## config.mk

```make
export PLATFORM = ihp-sg13g2
export DESIGN_NAME = prio_enc_scan
export DESIGN_NICKNAME = d
export VERILOG_FILES = /design/src/rtl/prio_enc_scan.sv
export SDC_FILE = /design/constraint.sdc
export NUM_CORES = 1
export LEC_CHECK = 0
export ABC_AREA = 1
export BUFFER_PORTS_ARGS = -buffer_cell sg13g2_buf_1
export CAP_MARGIN = 10
export CELL_PAD_IN_SITES_DETAIL_PLACEMENT = 1
export CELL_PAD_IN_SITES_GLOBAL_PLACEMENT = 2
export CORE_MARGIN = 30
export CORE_UTILIZATION = 32
export CTS_BUF_LIST = sg13g2_buf_4 sg13g2_buf_8 sg13g2_buf_16
export CTS_CLUSTER_DIAMETER = 200
export DETAILED_ROUTE_END_ITERATION = 12
export GPL_ROUTABILITY_DRIVEN = 0
export PLACE_DENSITY_LB_ADDON = 0.12
export SLEW_MARGIN = 5
export SYNTH_ARGS = -nofsm -noshare
export SYNTH_HDL_FRONTEND = slang
export SYNTH_SLANG_ARGS = --single-unit
```

## constraint.sdc

```tcl
create_clock -name clk -period 1.05 [get_ports clk]
set_clock_uncertainty 0.15 [all_clocks]
set_input_delay 0.1575 -clock clk [delete_from_list [all_inputs] [get_ports clk]]
set_output_delay 0.1575 -clock clk [all_outputs]
set_load 0.03 [all_outputs]
```

## src/rtl/prio_enc_scan.sv

```systemverilog
// rtl/prio_enc_scan.sv - sequential priority encoder: reports every set request bit, highest first
// Optional feature macro: PRIO_ENC_SCAN_COUNT_EN (adds the remain output)
module prio_enc_scan #(
    parameter int WIDTH  = 8,
    parameter int CODE_W = 3
) (
    input  logic              clk,
    input  logic              rst_n,
    input  logic              en,
    input  logic              load,
    input  logic [WIDTH-1:0]  data,
    output logic              idle,
    output logic              out_valid,
    input  logic              out_ready,
    output logic [CODE_W-1:0] code,
    output logic              last,
    output logic              zero
`ifdef PRIO_ENC_SCAN_COUNT_EN
    ,
    output logic [CODE_W:0]   remain
`endif
);

    generate
        if (WIDTH < 2 || WIDTH > 256 || CODE_W != $clog2(WIDTH)) begin : g_bad_param
            $error("prio_enc_scan: WIDTH must be 2..256 and CODE_W must equal clog2(WIDTH)");
        end
    endgenerate

    typedef enum logic {
        S_IDLE,
        S_SCAN
    } state_t;

    state_t             state;
    logic [WIDTH-1:0]   pending;
    logic [CODE_W-1:0]  msb_idx;
    logic [WIDTH-1:0]   msb_mask;
    logic               single;
    logic               xfer;

    // Locate the highest pending bit and detect a single remaining bit
    always_comb begin
        msb_idx  = '0;
        msb_mask = '0;
        for (int i = 0; i < WIDTH; i++) begin
            if (pending[i]) begin
                msb_idx     = CODE_W'(i);
                msb_mask    = '0;
                msb_mask[i] = 1'b1;
            end
        end
        single = (pending != '0) && ((pending & (pending - WIDTH'(1))) == '0);
    end

    // Outputs are forced to 0 outside a scan so nothing undefined leaks out
    assign code = out_valid ? msb_idx : '0;
    assign last = out_valid & single;
    assign xfer = out_valid & out_ready;

`ifdef PRIO_ENC_SCAN_COUNT_EN
    logic [CODE_W:0] ones;

    // Population count of the incoming vector, used to seed remain
    always_comb begin
        ones = '0;
        for (int i = 0; i < WIDTH; i++) begin
            ones = ones + (CODE_W + 1)'(data[i]);
        end
    end

    // Count of indices still to be reported in the current scan
    always_ff @(posedge clk or negedge rst_n) begin
        if (!rst_n) begin
            remain <= '0;
        end else if (!en) begin
            remain <= '0;
        end else if (state == S_IDLE) begin
            if (load && data != '0) begin
                remain <= ones;
            end
        end else if (xfer) begin
            remain <= remain - 1'b1;
        end
    end
`endif

    // Scan controller: capture, hand out one index per handshake, return to idle
    always_ff @(posedge clk or negedge rst_n) begin
        if (!rst_n) begin
            state     <= S_IDLE;
            pending   <= '0;
            idle      <= 1'b1;
            out_valid <= 1'b0;
            zero      <= 1'b0;
        end else if (!en) begin
            state     <= S_IDLE;
            pending   <= '0;
            idle      <= 1'b1;
            out_valid <= 1'b0;
            zero      <= 1'b0;
        end else begin
            case (state)
                S_IDLE: begin
                    zero <= 1'b0;
                    if (load) begin
                        if (data != '0) begin
                            pending   <= data;
                            state     <= S_SCAN;
                            idle      <= 1'b0;
                            out_valid <= 1'b1;
                        end else begin
                            zero <= 1'b1;
                        end
                    end
                end
                S_SCAN: begin
                    zero <= 1'b0;
                    if (xfer) begin
                        pending <= pending & ~msb_mask;
                        if (single) begin
                            state     <= S_IDLE;
                            idle      <= 1'b1;
                            out_valid <= 1'b0;
                        end
                    end
                end
                default: begin
                    state     <= S_IDLE;
                    pending   <= '0;
                    idle      <= 1'b1;
                    out_valid <= 1'b0;
                    zero      <= 1'b0;
                end
            endcase
        end
    end

endmodule

```

[Word level (Yosys, flattened, before mapping)]
Index checks and enable logic that the tools add are counted.
Cells by class
  $lt $le $gt $ge: 0
  reduce and logical (&&, ||, !) cells: 6
  multiply operators: 0
  multiplexer cells: 43
  divide/modulo/power cells: 0
  equal/unequal tests: 4
  bitwise logic cells: 6
  add/subtract/negate cells: 1
  shift operators: 0
Operator list (number)
  $mux W8: 10
  $mux W3: 7
  $mux W1: 20
  $and A8 B8 Y8: 2
  $pmux W8 S2: 1
  $reduce_bool A8 Y1: 2
  $logic_not A8 Y1: 1
  $not A8 Y8: 1
  $pmux W1 S2: 4
  $sub A8 B1 Y8 const B: 1
  $ne A3 B2 Y1 const B: 2
  $ne A3 B3 Y1 const B: 2
  $reduce_and A4 Y1: 1
  $reduce_and A3 Y1: 1
  $and A1 B1 Y1: 2
  $mux W2: 1
  $logic_and A1 B1 Y1: 1
  $not A1 Y1: 1
Word-level totals
  output and inout bits: 7
  RAM bits: 0
  flip-flop bits (word level): 12
  input bits: 13
  latch bits: 0
  memories: 0
  ROM bits: 0

[Longest topological paths before layout]
Gate-level depths: netlist (run 1).
  depth after elaboration: 13
  depth in mapped cells: 10
  mapped depth without buffers: 10

[Least setup slack after synthesis (run 1)]
OpenSTA, ideal clock, no wires.
  path type: register -> output
  from: register pending[6]
  to: output last
  cell stages (with the launch flop): 8
  required time: 0.742 ns
  data arrival time: 0.763 ns
  setup slack: -0.020 ns
  cell sequence: dfrbpq_1 > nor2_2 > nand2_2 > nand2_1 > nand2_1 > nor2b_1 > nand2_1 > nor2_1
Between the ends
  longest elaborated chain between the ends: 5
  elaborated cells on any way between the ends: 6
  classes of those cells: add/sub (1); bitwise (2); reduce/logical (3)
Ends and longest elaborated chain
  start: declaration: line 36  | logic [WIDTH-1:0] pending;
  start signal: assignment: line 108  | pending <= data;
  start signal: assignment: line 120  | pending <= pending & ~msb_mask;
  $sub A8 B1 Y8: line 53  | single = (pending != '0) && ((pending & (pending - WIDTH'(1))) == '0);
  $and A8 B8 Y8: line 53
  $logic_not A8 Y1: line 53
  $logic_and A1 B1 Y1 (*): line 53
  $and A1 B1 Y1 (*): line 58  | assign last = out_valid & single;
  end: declaration: line 16  | output logic last,
Every way passes the cells marked *; elsewhere a longest branch is shown, timed or not.

[Worst setup path after layout (run 1)]
Same ends and word-level chain as after synthesis.

==> impl_metrics.csv, run 1 <==
group,metric,value,unit
floorplanning,rows,17,
drt,routed_via_density,5.01,
clocking,cts.reportedPaths.clkPinSlew,0.04,ns
global_routing,antenna_found_initial,0,
logic_synthesis,synth-compound-area-share,14.6,%
logic_synthesis,syn_area,1420,sq um
drt,wl,3790,um
logic_synthesis,synth_xor_area_share,1.02,%
clocking,htreeDepth,1,
drt,drt-initial-drc-count,50,
clocking,cts_sinks,12,
timing,slew_violations,0,
logic_synthesis,syn_nets,123,
clocking,cts_tree,"done",
critical_path,crit_slowest_cell,"dfrbpq_2",
finish,instances_no_fill,178,
critical_path,end_kind,"output pin",
global_routing,overflow,0,
logic_synthesis,yosysSeqAreaShare,41.3,%
power_and_ir_drop,p_leak,126,nW
finish,layout_commonest_cell,"buf_1",
timing,finalCriticalPeriod,1.23,ns
place,portBuffers,19,
logic_synthesis,syn_area_per_cell,12.9,sq um
floorplanning,die-width,127,um
drt,first_pass_iters,4,
critical_path,cpMostUsedCell,"nand2_2",
finish,area_growth,43.6,%
floorplanning,core-area,4260,sq um
drt,wl_per_cell,21.3,um
critical_path,cp_data_arrival_time,0.92,ns
logic_synthesis,yosys.cell_types.count,20,
finish,drive_gt1_share,27.0,%
clocking,clk_path_buf_depth,2,
timing,timing.slew.headroom,94.0,%
finish,layout_common_cells,"55 x buf_1, 21 x nand2_1, 14 x o21ai_1",
critical_path,cp.required,0.74,ns
outcome,status,"finished, violations left",
place,dp_slack,-0.138,ns
finish,multi_input_area,775,sq um
clocking,cts-root-buf,"buf_4",
timing,tightest_slew,0.150,ns
job,max_cap_viol_count,0,
timing,fmax,816,MHz
floorplanning,chipHeight,127,um
outcome,violations,"negative setup slack",
clocking,worstSkewPairLatency,0.17,ns
logic_synthesis,yosys.area_share.simple,35.5,%
timing,fanout_violations,0,
critical_path,slowest_delay,0.20,ns
logic_synthesis,synth-seq-cells,12,
drt,dr_wl_metal4,44,um
logic_synthesis,synth_comb_area_leader,"simple AND/OR/NAND/NOR gates",
drt,ant_nets,0,
global_routing,grt_pass1_wl,5910,um
floorplanning,dieArea,16100,sq um
critical_path,crit_chain,"nor2_2 > nand2_2 > nand2_2 > nand2_2 > nor2b_2 > nand2_2 > nor2_2 > buf_8",
timing,fin_crit_sh,117,%
drt,wl_metal3,1600,um
min_path,worstHoldPathType,"in2reg",
critical_path,crit_buf_inv,1,
finish,seq_area,595,sq um
global_routing,grt_use_total,3.33,%
place,hpwl,3140,um
timing,rsz0062_at_grt,"yes",
critical_path,crit_family,"simple AND/OR/NAND/NOR gates",
critical_path,crit_type,"reg2out",
logic_synthesis,yosysWarnings,1,
floorplanning,taps,0,
critical_path,cp_max_fo,4,
clocking,cts-buffers-inserted,3,
critical_path,startpoint_type,"flop",
finish,fin_nets,193,
timing,final_hold_viol_count,0,
place,dp_cells,169,
power_and_ir_drop,powerDensity,1170,nW/um^2
finish,diodes,0,
floorplanning,ios,20,
finish,num-fill-cells,343,
logic_synthesis,synth_cells,110,
power_and_ir_drop,peakVddDrop,0.00585,V
global_routing,first_global_vias,987,
timing,setup_viol,7,
logic_synthesis,synthMuxAreaShare,0,%
global_routing,grt_max_degree,9,
drt,wl_metal2,2140,um
drt,num_vias,891,
clocking,ctsHoldBuffers,0,
timing,worst_slack,-0.175,ns
floorplanning,initial_core_util,33.5,%
drt,drc_errors,0,
## path summary, 6_finish.rpt
path / from / to / slack, ns / depth (start not counted)
max in group asynchronous: rst_n / pending[5] / 0.43 / 2
min in group asynchronous: rst_n / idle / 0.11 / 1
worst min-delay path: load / zero / 0.02 / 3
worst min register to register: idle / idle / 0.14 / 2
worst max register to register: pending[6] / out_valid / -0.13 / 12
worst max-delay path: pending[6] / last / -0.18 / 8
## state kept, by name, summed over array words and instances, names as in the netlist
register / flops
zero: 1
out_valid: 1
pending: 8
idle: 1
state: 1
## cells by family after synthesis
family | after synthesis
buffers and inverters | 15
flip-flops | 12
AO/OA/AOI/OAI | 22
AND/OR/NAND/NOR | 60
XOR/XNOR | 1
## power breakdown
group | switching, W | total, W | internal [W]
Combinational | 0.000693 | 0.00128 | 0.000591
Sequential | 0.0000735 | 0.000908 | 0.000835
Clock | 0.0000950 | 0.000200 | 0.000105
Total | 0.000862 | 0.00239 | 0.00153
## through the flow
| step | utilization (%) | TNS, ns | total power [W] | instance area (sq um) | hold slack (ns) |
|---|---|---|---|---|---|
| after global placement | 43.7 | -0.243 | 0.00190 | 1860 | 0.128 |
| after global routing | 48.0 | -1.50 | 0.00255 | 2040 | 0.0264 |
| after floorplan | - | 0 | 0.00151 | 1430 | 0.105 |
| final | 48.0 | -0.927 | 0.00239 | 2040 | 0.0150 |
| after detailed placement | 43.7 | -0.720 | 0.00194 | 1860 | 0.135 |
| after CTS | 46.8 | -0.850 | 0.00232 | 1990 | 0.0130 |
## final cells by class
| cell class | count | area share [%] |
|---|---|---|
| inverter | 14 | 4.35 |
| timing repair buffer | 66 | 26.5 |
| clock buffer | 3 | 2.13 |
| multi-input combinational | 83 | 37.9 |
| sequential | 12 | 29.1 |
## worst min-delay path, stage by stage
cell and delay [ns]:
buf_1 0.05, inv_1 0.05, nor4_1 0.05
## synthesized netlist by cell type
| master | instances | area share [%] |
|---|---|---|
| a21o_1 | 1 | 0.89 |
| a21oi_1 | 4 | 2.5 |
| a22oi_1 | 3 | 2.3 |
| buf_8 | 1 | 1.7 |
| dfrbpq_1 | 12 | 41 |
| inv_1 | 12 | 4.6 |
| inv_2 | 1 | 0.51 |
| inv_4 | 1 | 0.76 |
| nand2_1 | 27 | 14 |
| nand2_2 | 5 | 3.8 |
| nand2b_1 | 1 | 0.64 |
| nand3_1 | 3 | 1.9 |
| nor2_1 | 10 | 5.1 |
| nor2_2 | 6 | 4.6 |
| nor2b_1 | 4 | 2.5 |
| nor2b_2 | 2 | 1.8 |
| nor3_1 | 1 | 0.64 |
| nor4_1 | 1 | 0.76 |
| o21ai_1 | 14 | 8.9 |
| xor2_1 | 1 | 1.0 |
## what timing repair did
item                                    CTS  global route
gates resized for setup                  23             6
setup buffers                             3             7
endpoints found under the setup margin    9            13
pin swaps                                 5             6
## metal layers
layer	share of wire (%)	global-route usage (%)
Metal2	57	8.73
Metal3	42	5.01
Metal4	1.2	0
Metal5	0	0
(Power assumes the default switching activity.)
==> run 2: changes to the inputs <==
- MAX_ROUTING_LAYER: not set -> Metal4
==> run 2 against run 1 <==
Against the previous run: the flow still finishes with violations (negative setup slack); via count grew 0.22%; count of clock-buffer cells in the layout is the same; register-to-register slack is essentially flat; worst setup slack lost 0.0016 ns; cell count is the same; design area is the same; global-route usage grew 1.3 points; first-iteration DRC count grew 12%; die area is the same; sequential power is essentially flat; critical path type unchanged; largest cell class unchanged; largest power group unchanged; highest routed layer unchanged.
==> impl_metrics.csv, run 2 (same netlist as run 1, synthesis figures left out) <==
group,metric,value,unit
outcome,status,"finished, violations left",
outcome,violations,"negative setup slack",
clocking,cts.reportedPaths.clkPinSlew,0.04,ns
timing,worst_slack,-0.177,ns
finish,diodes,0,
finish,regMostFlops,"pending",
min_path,hold_path_end,"zero",
critical_path,slowest_delay,0.21,ns
critical_path,cp_data_arrival_time,0.92,ns
drt,drt-initial-drc-count,56,
clocking,cts_tree,"done",
timing,finalCriticalPeriod,1.23,ns
floorplanning,dieArea,16100,sq um
critical_path,cp.required,0.74,ns
timing,setup_viol,7,
drt,routed_via_density,5.02,
timing,holdWs,0.0149,ns
critical_path,crit_slowest_cell,"dfrbpq_2",
critical_path,r2r-start,"pending[6]",
drt,wl_per_cell,21.3,um
place,hpwl,3140,um
clocking,clk_path_buf_depth,2,
global_routing,overflow,0,
critical_path,cpMostUsedCell,"nand2_2",
critical_path,cp_max_fo,4,
clocking,ctsHoldBuffers,0,
floorplanning,ios,20,
finish,layout_commonest_cell,"buf_1",
floorplanning,rows,17,
global_routing,first_global_vias,997,
floorplanning,die-width,127,um
drt,wl_metal2,2150,um
floorplanning,initial_core_util,33.5,%
timing,tns,-0.932,ns
critical_path,crit_chain,"nor2_2 > nand2_2 > nand2_2 > nand2_2 > nor2b_2 > nand2_2 > nor2_2 > buf_8",
clocking,worstSkewPairLatency,0.17,ns
timing,slew_violations,0,
drt,wl_metal3,1590,um
floorplanning,taps,0,
timing,fmax,815,MHz
timing,timing.slew.headroom,93.8,%
finish,area_growth,43.6,%
drt,wl,3790,um
min_path,worstHoldPathType,"in2reg",
power_and_ir_drop,peakVddDrop,0.00585,V
place,portBuffers,19,
clocking,cts-root-buf,"buf_4",
floorplanning,chipHeight,127,um
clocking,cts_sinks,12,
finish,fin_area,2040,sq um
global_routing,antenna_found_initial,0,
timing,fanout_violations,0,
job,max_cap_viol_count,0,
critical_path,r2r_setup_slack,-0.13,ns
finish,num-fill-cells,343,
timing,rsz0062_at_grt,"yes",
global_routing,grt_use_total,4.61,%
finish,fin_nets,193,
place,dp_slack,-0.138,ns
drt,dr_wl_metal4,47,um
drt,ant_nets,0,
timing,fin_crit_sh,117,%
critical_path,reg2reg_depth,12,
global_routing,grt_pass1_wl,5910,um
floorplanning,core-area,4260,sq um
min_path,min_from,"load",
power_and_ir_drop,powerDensity,1170,nW/um^2
place,dpl_cell_area,1860,sq um
drt,first_pass_iters,4,
timing,tightest_slew,0.154,ns
finish,layout_common_cells,"55 x buf_1, 21 x nand2_1, 14 x o21ai_1",
power_and_ir_drop,p_leak,126,nW
min_path,worstHoldPathCells,3,
timing,final_hold_viol_count,0,
finish,largest_reg_flops,8,
drt,drc_errors,0,
clocking,htreeDepth,1,
clocking,cts-buffers-inserted,3,
finish,drive_gt1_share,27.0,%
global_routing,grt_max_degree,9,
critical_path,crit_type,"reg2out",
critical_path,regToRegEndpoint,"out_valid",
critical_path,end_kind,"output pin",
finish,finish.utilization,48.0,%
critical_path,startpoint_type,"flop",
drt,num_vias,893,
==> run 2: area by class of cell <==
class	instances	area [sq um]	area share, %
Multi-Input combinational cell	83	775	37.9
Sequential cell	12	595	29.1
Timing Repair Buffer	66	543	26.5
Inverter	14	88.9	4.35
Clock buffer	3	43.5	2.13
==> run 2: critical path, delay by kind of cell (launching register included) <==
kind / cells / cell delay [ns]
and+or+nand+nor: 7 / 0.46
DFF: 1 / 0.21
buffers and inverters: 1 / 0.09
==> run 2: per-stage QoR <==
step	cells	power, W
3_3_place_gp	169	0.00190
2_1_floorplan	110	0.00151
3_5_place_dp	169	0.00194
5_1_grt	178	0.00255
6_report	178	0.00240
4_1_cts	173	0.00232
==> run 2: worst max path at each step <==
stage | end | slack (ns) | startpoint
2_1_floorplan | pending[0] | 0.01 | out_valid
3_3_place_gp | idle | -0.08 | pending[6]
3_5_place_dp | out_valid | -0.14 | pending[6]
4_1_cts | last | -0.21 | pending[7]
5_1_grt | last | -0.23 | pending[6]
6_report | last | -0.18 | pending[6]
==> run 2: per-layer routing <==
layer | vias up | part of all wire (%) | global-route usage, %
Metal2 | 385 | 57 | 8.70
Metal4 | 0 | 1.2 | 0
Metal3 | 10 | 42 | 5.01
Metal5 | - | 0 | -
Metal1 | 498 | - | -
==> run 2: where the power goes <==
group | switching [W] | total (W) | internal [W]
Sequential | 0.0000743 | 0.000909 | 0.000834
Combinational | 0.000695 | 0.00129 | 0.000591
Clock | 0.0000960 | 0.000201 | 0.000105
==> run 2: repair_timing <==
item	CTS	global route
setup endpoints to repair	9	13
setup buffers	3	7
pin swaps	5	6
resized for setup	23	6
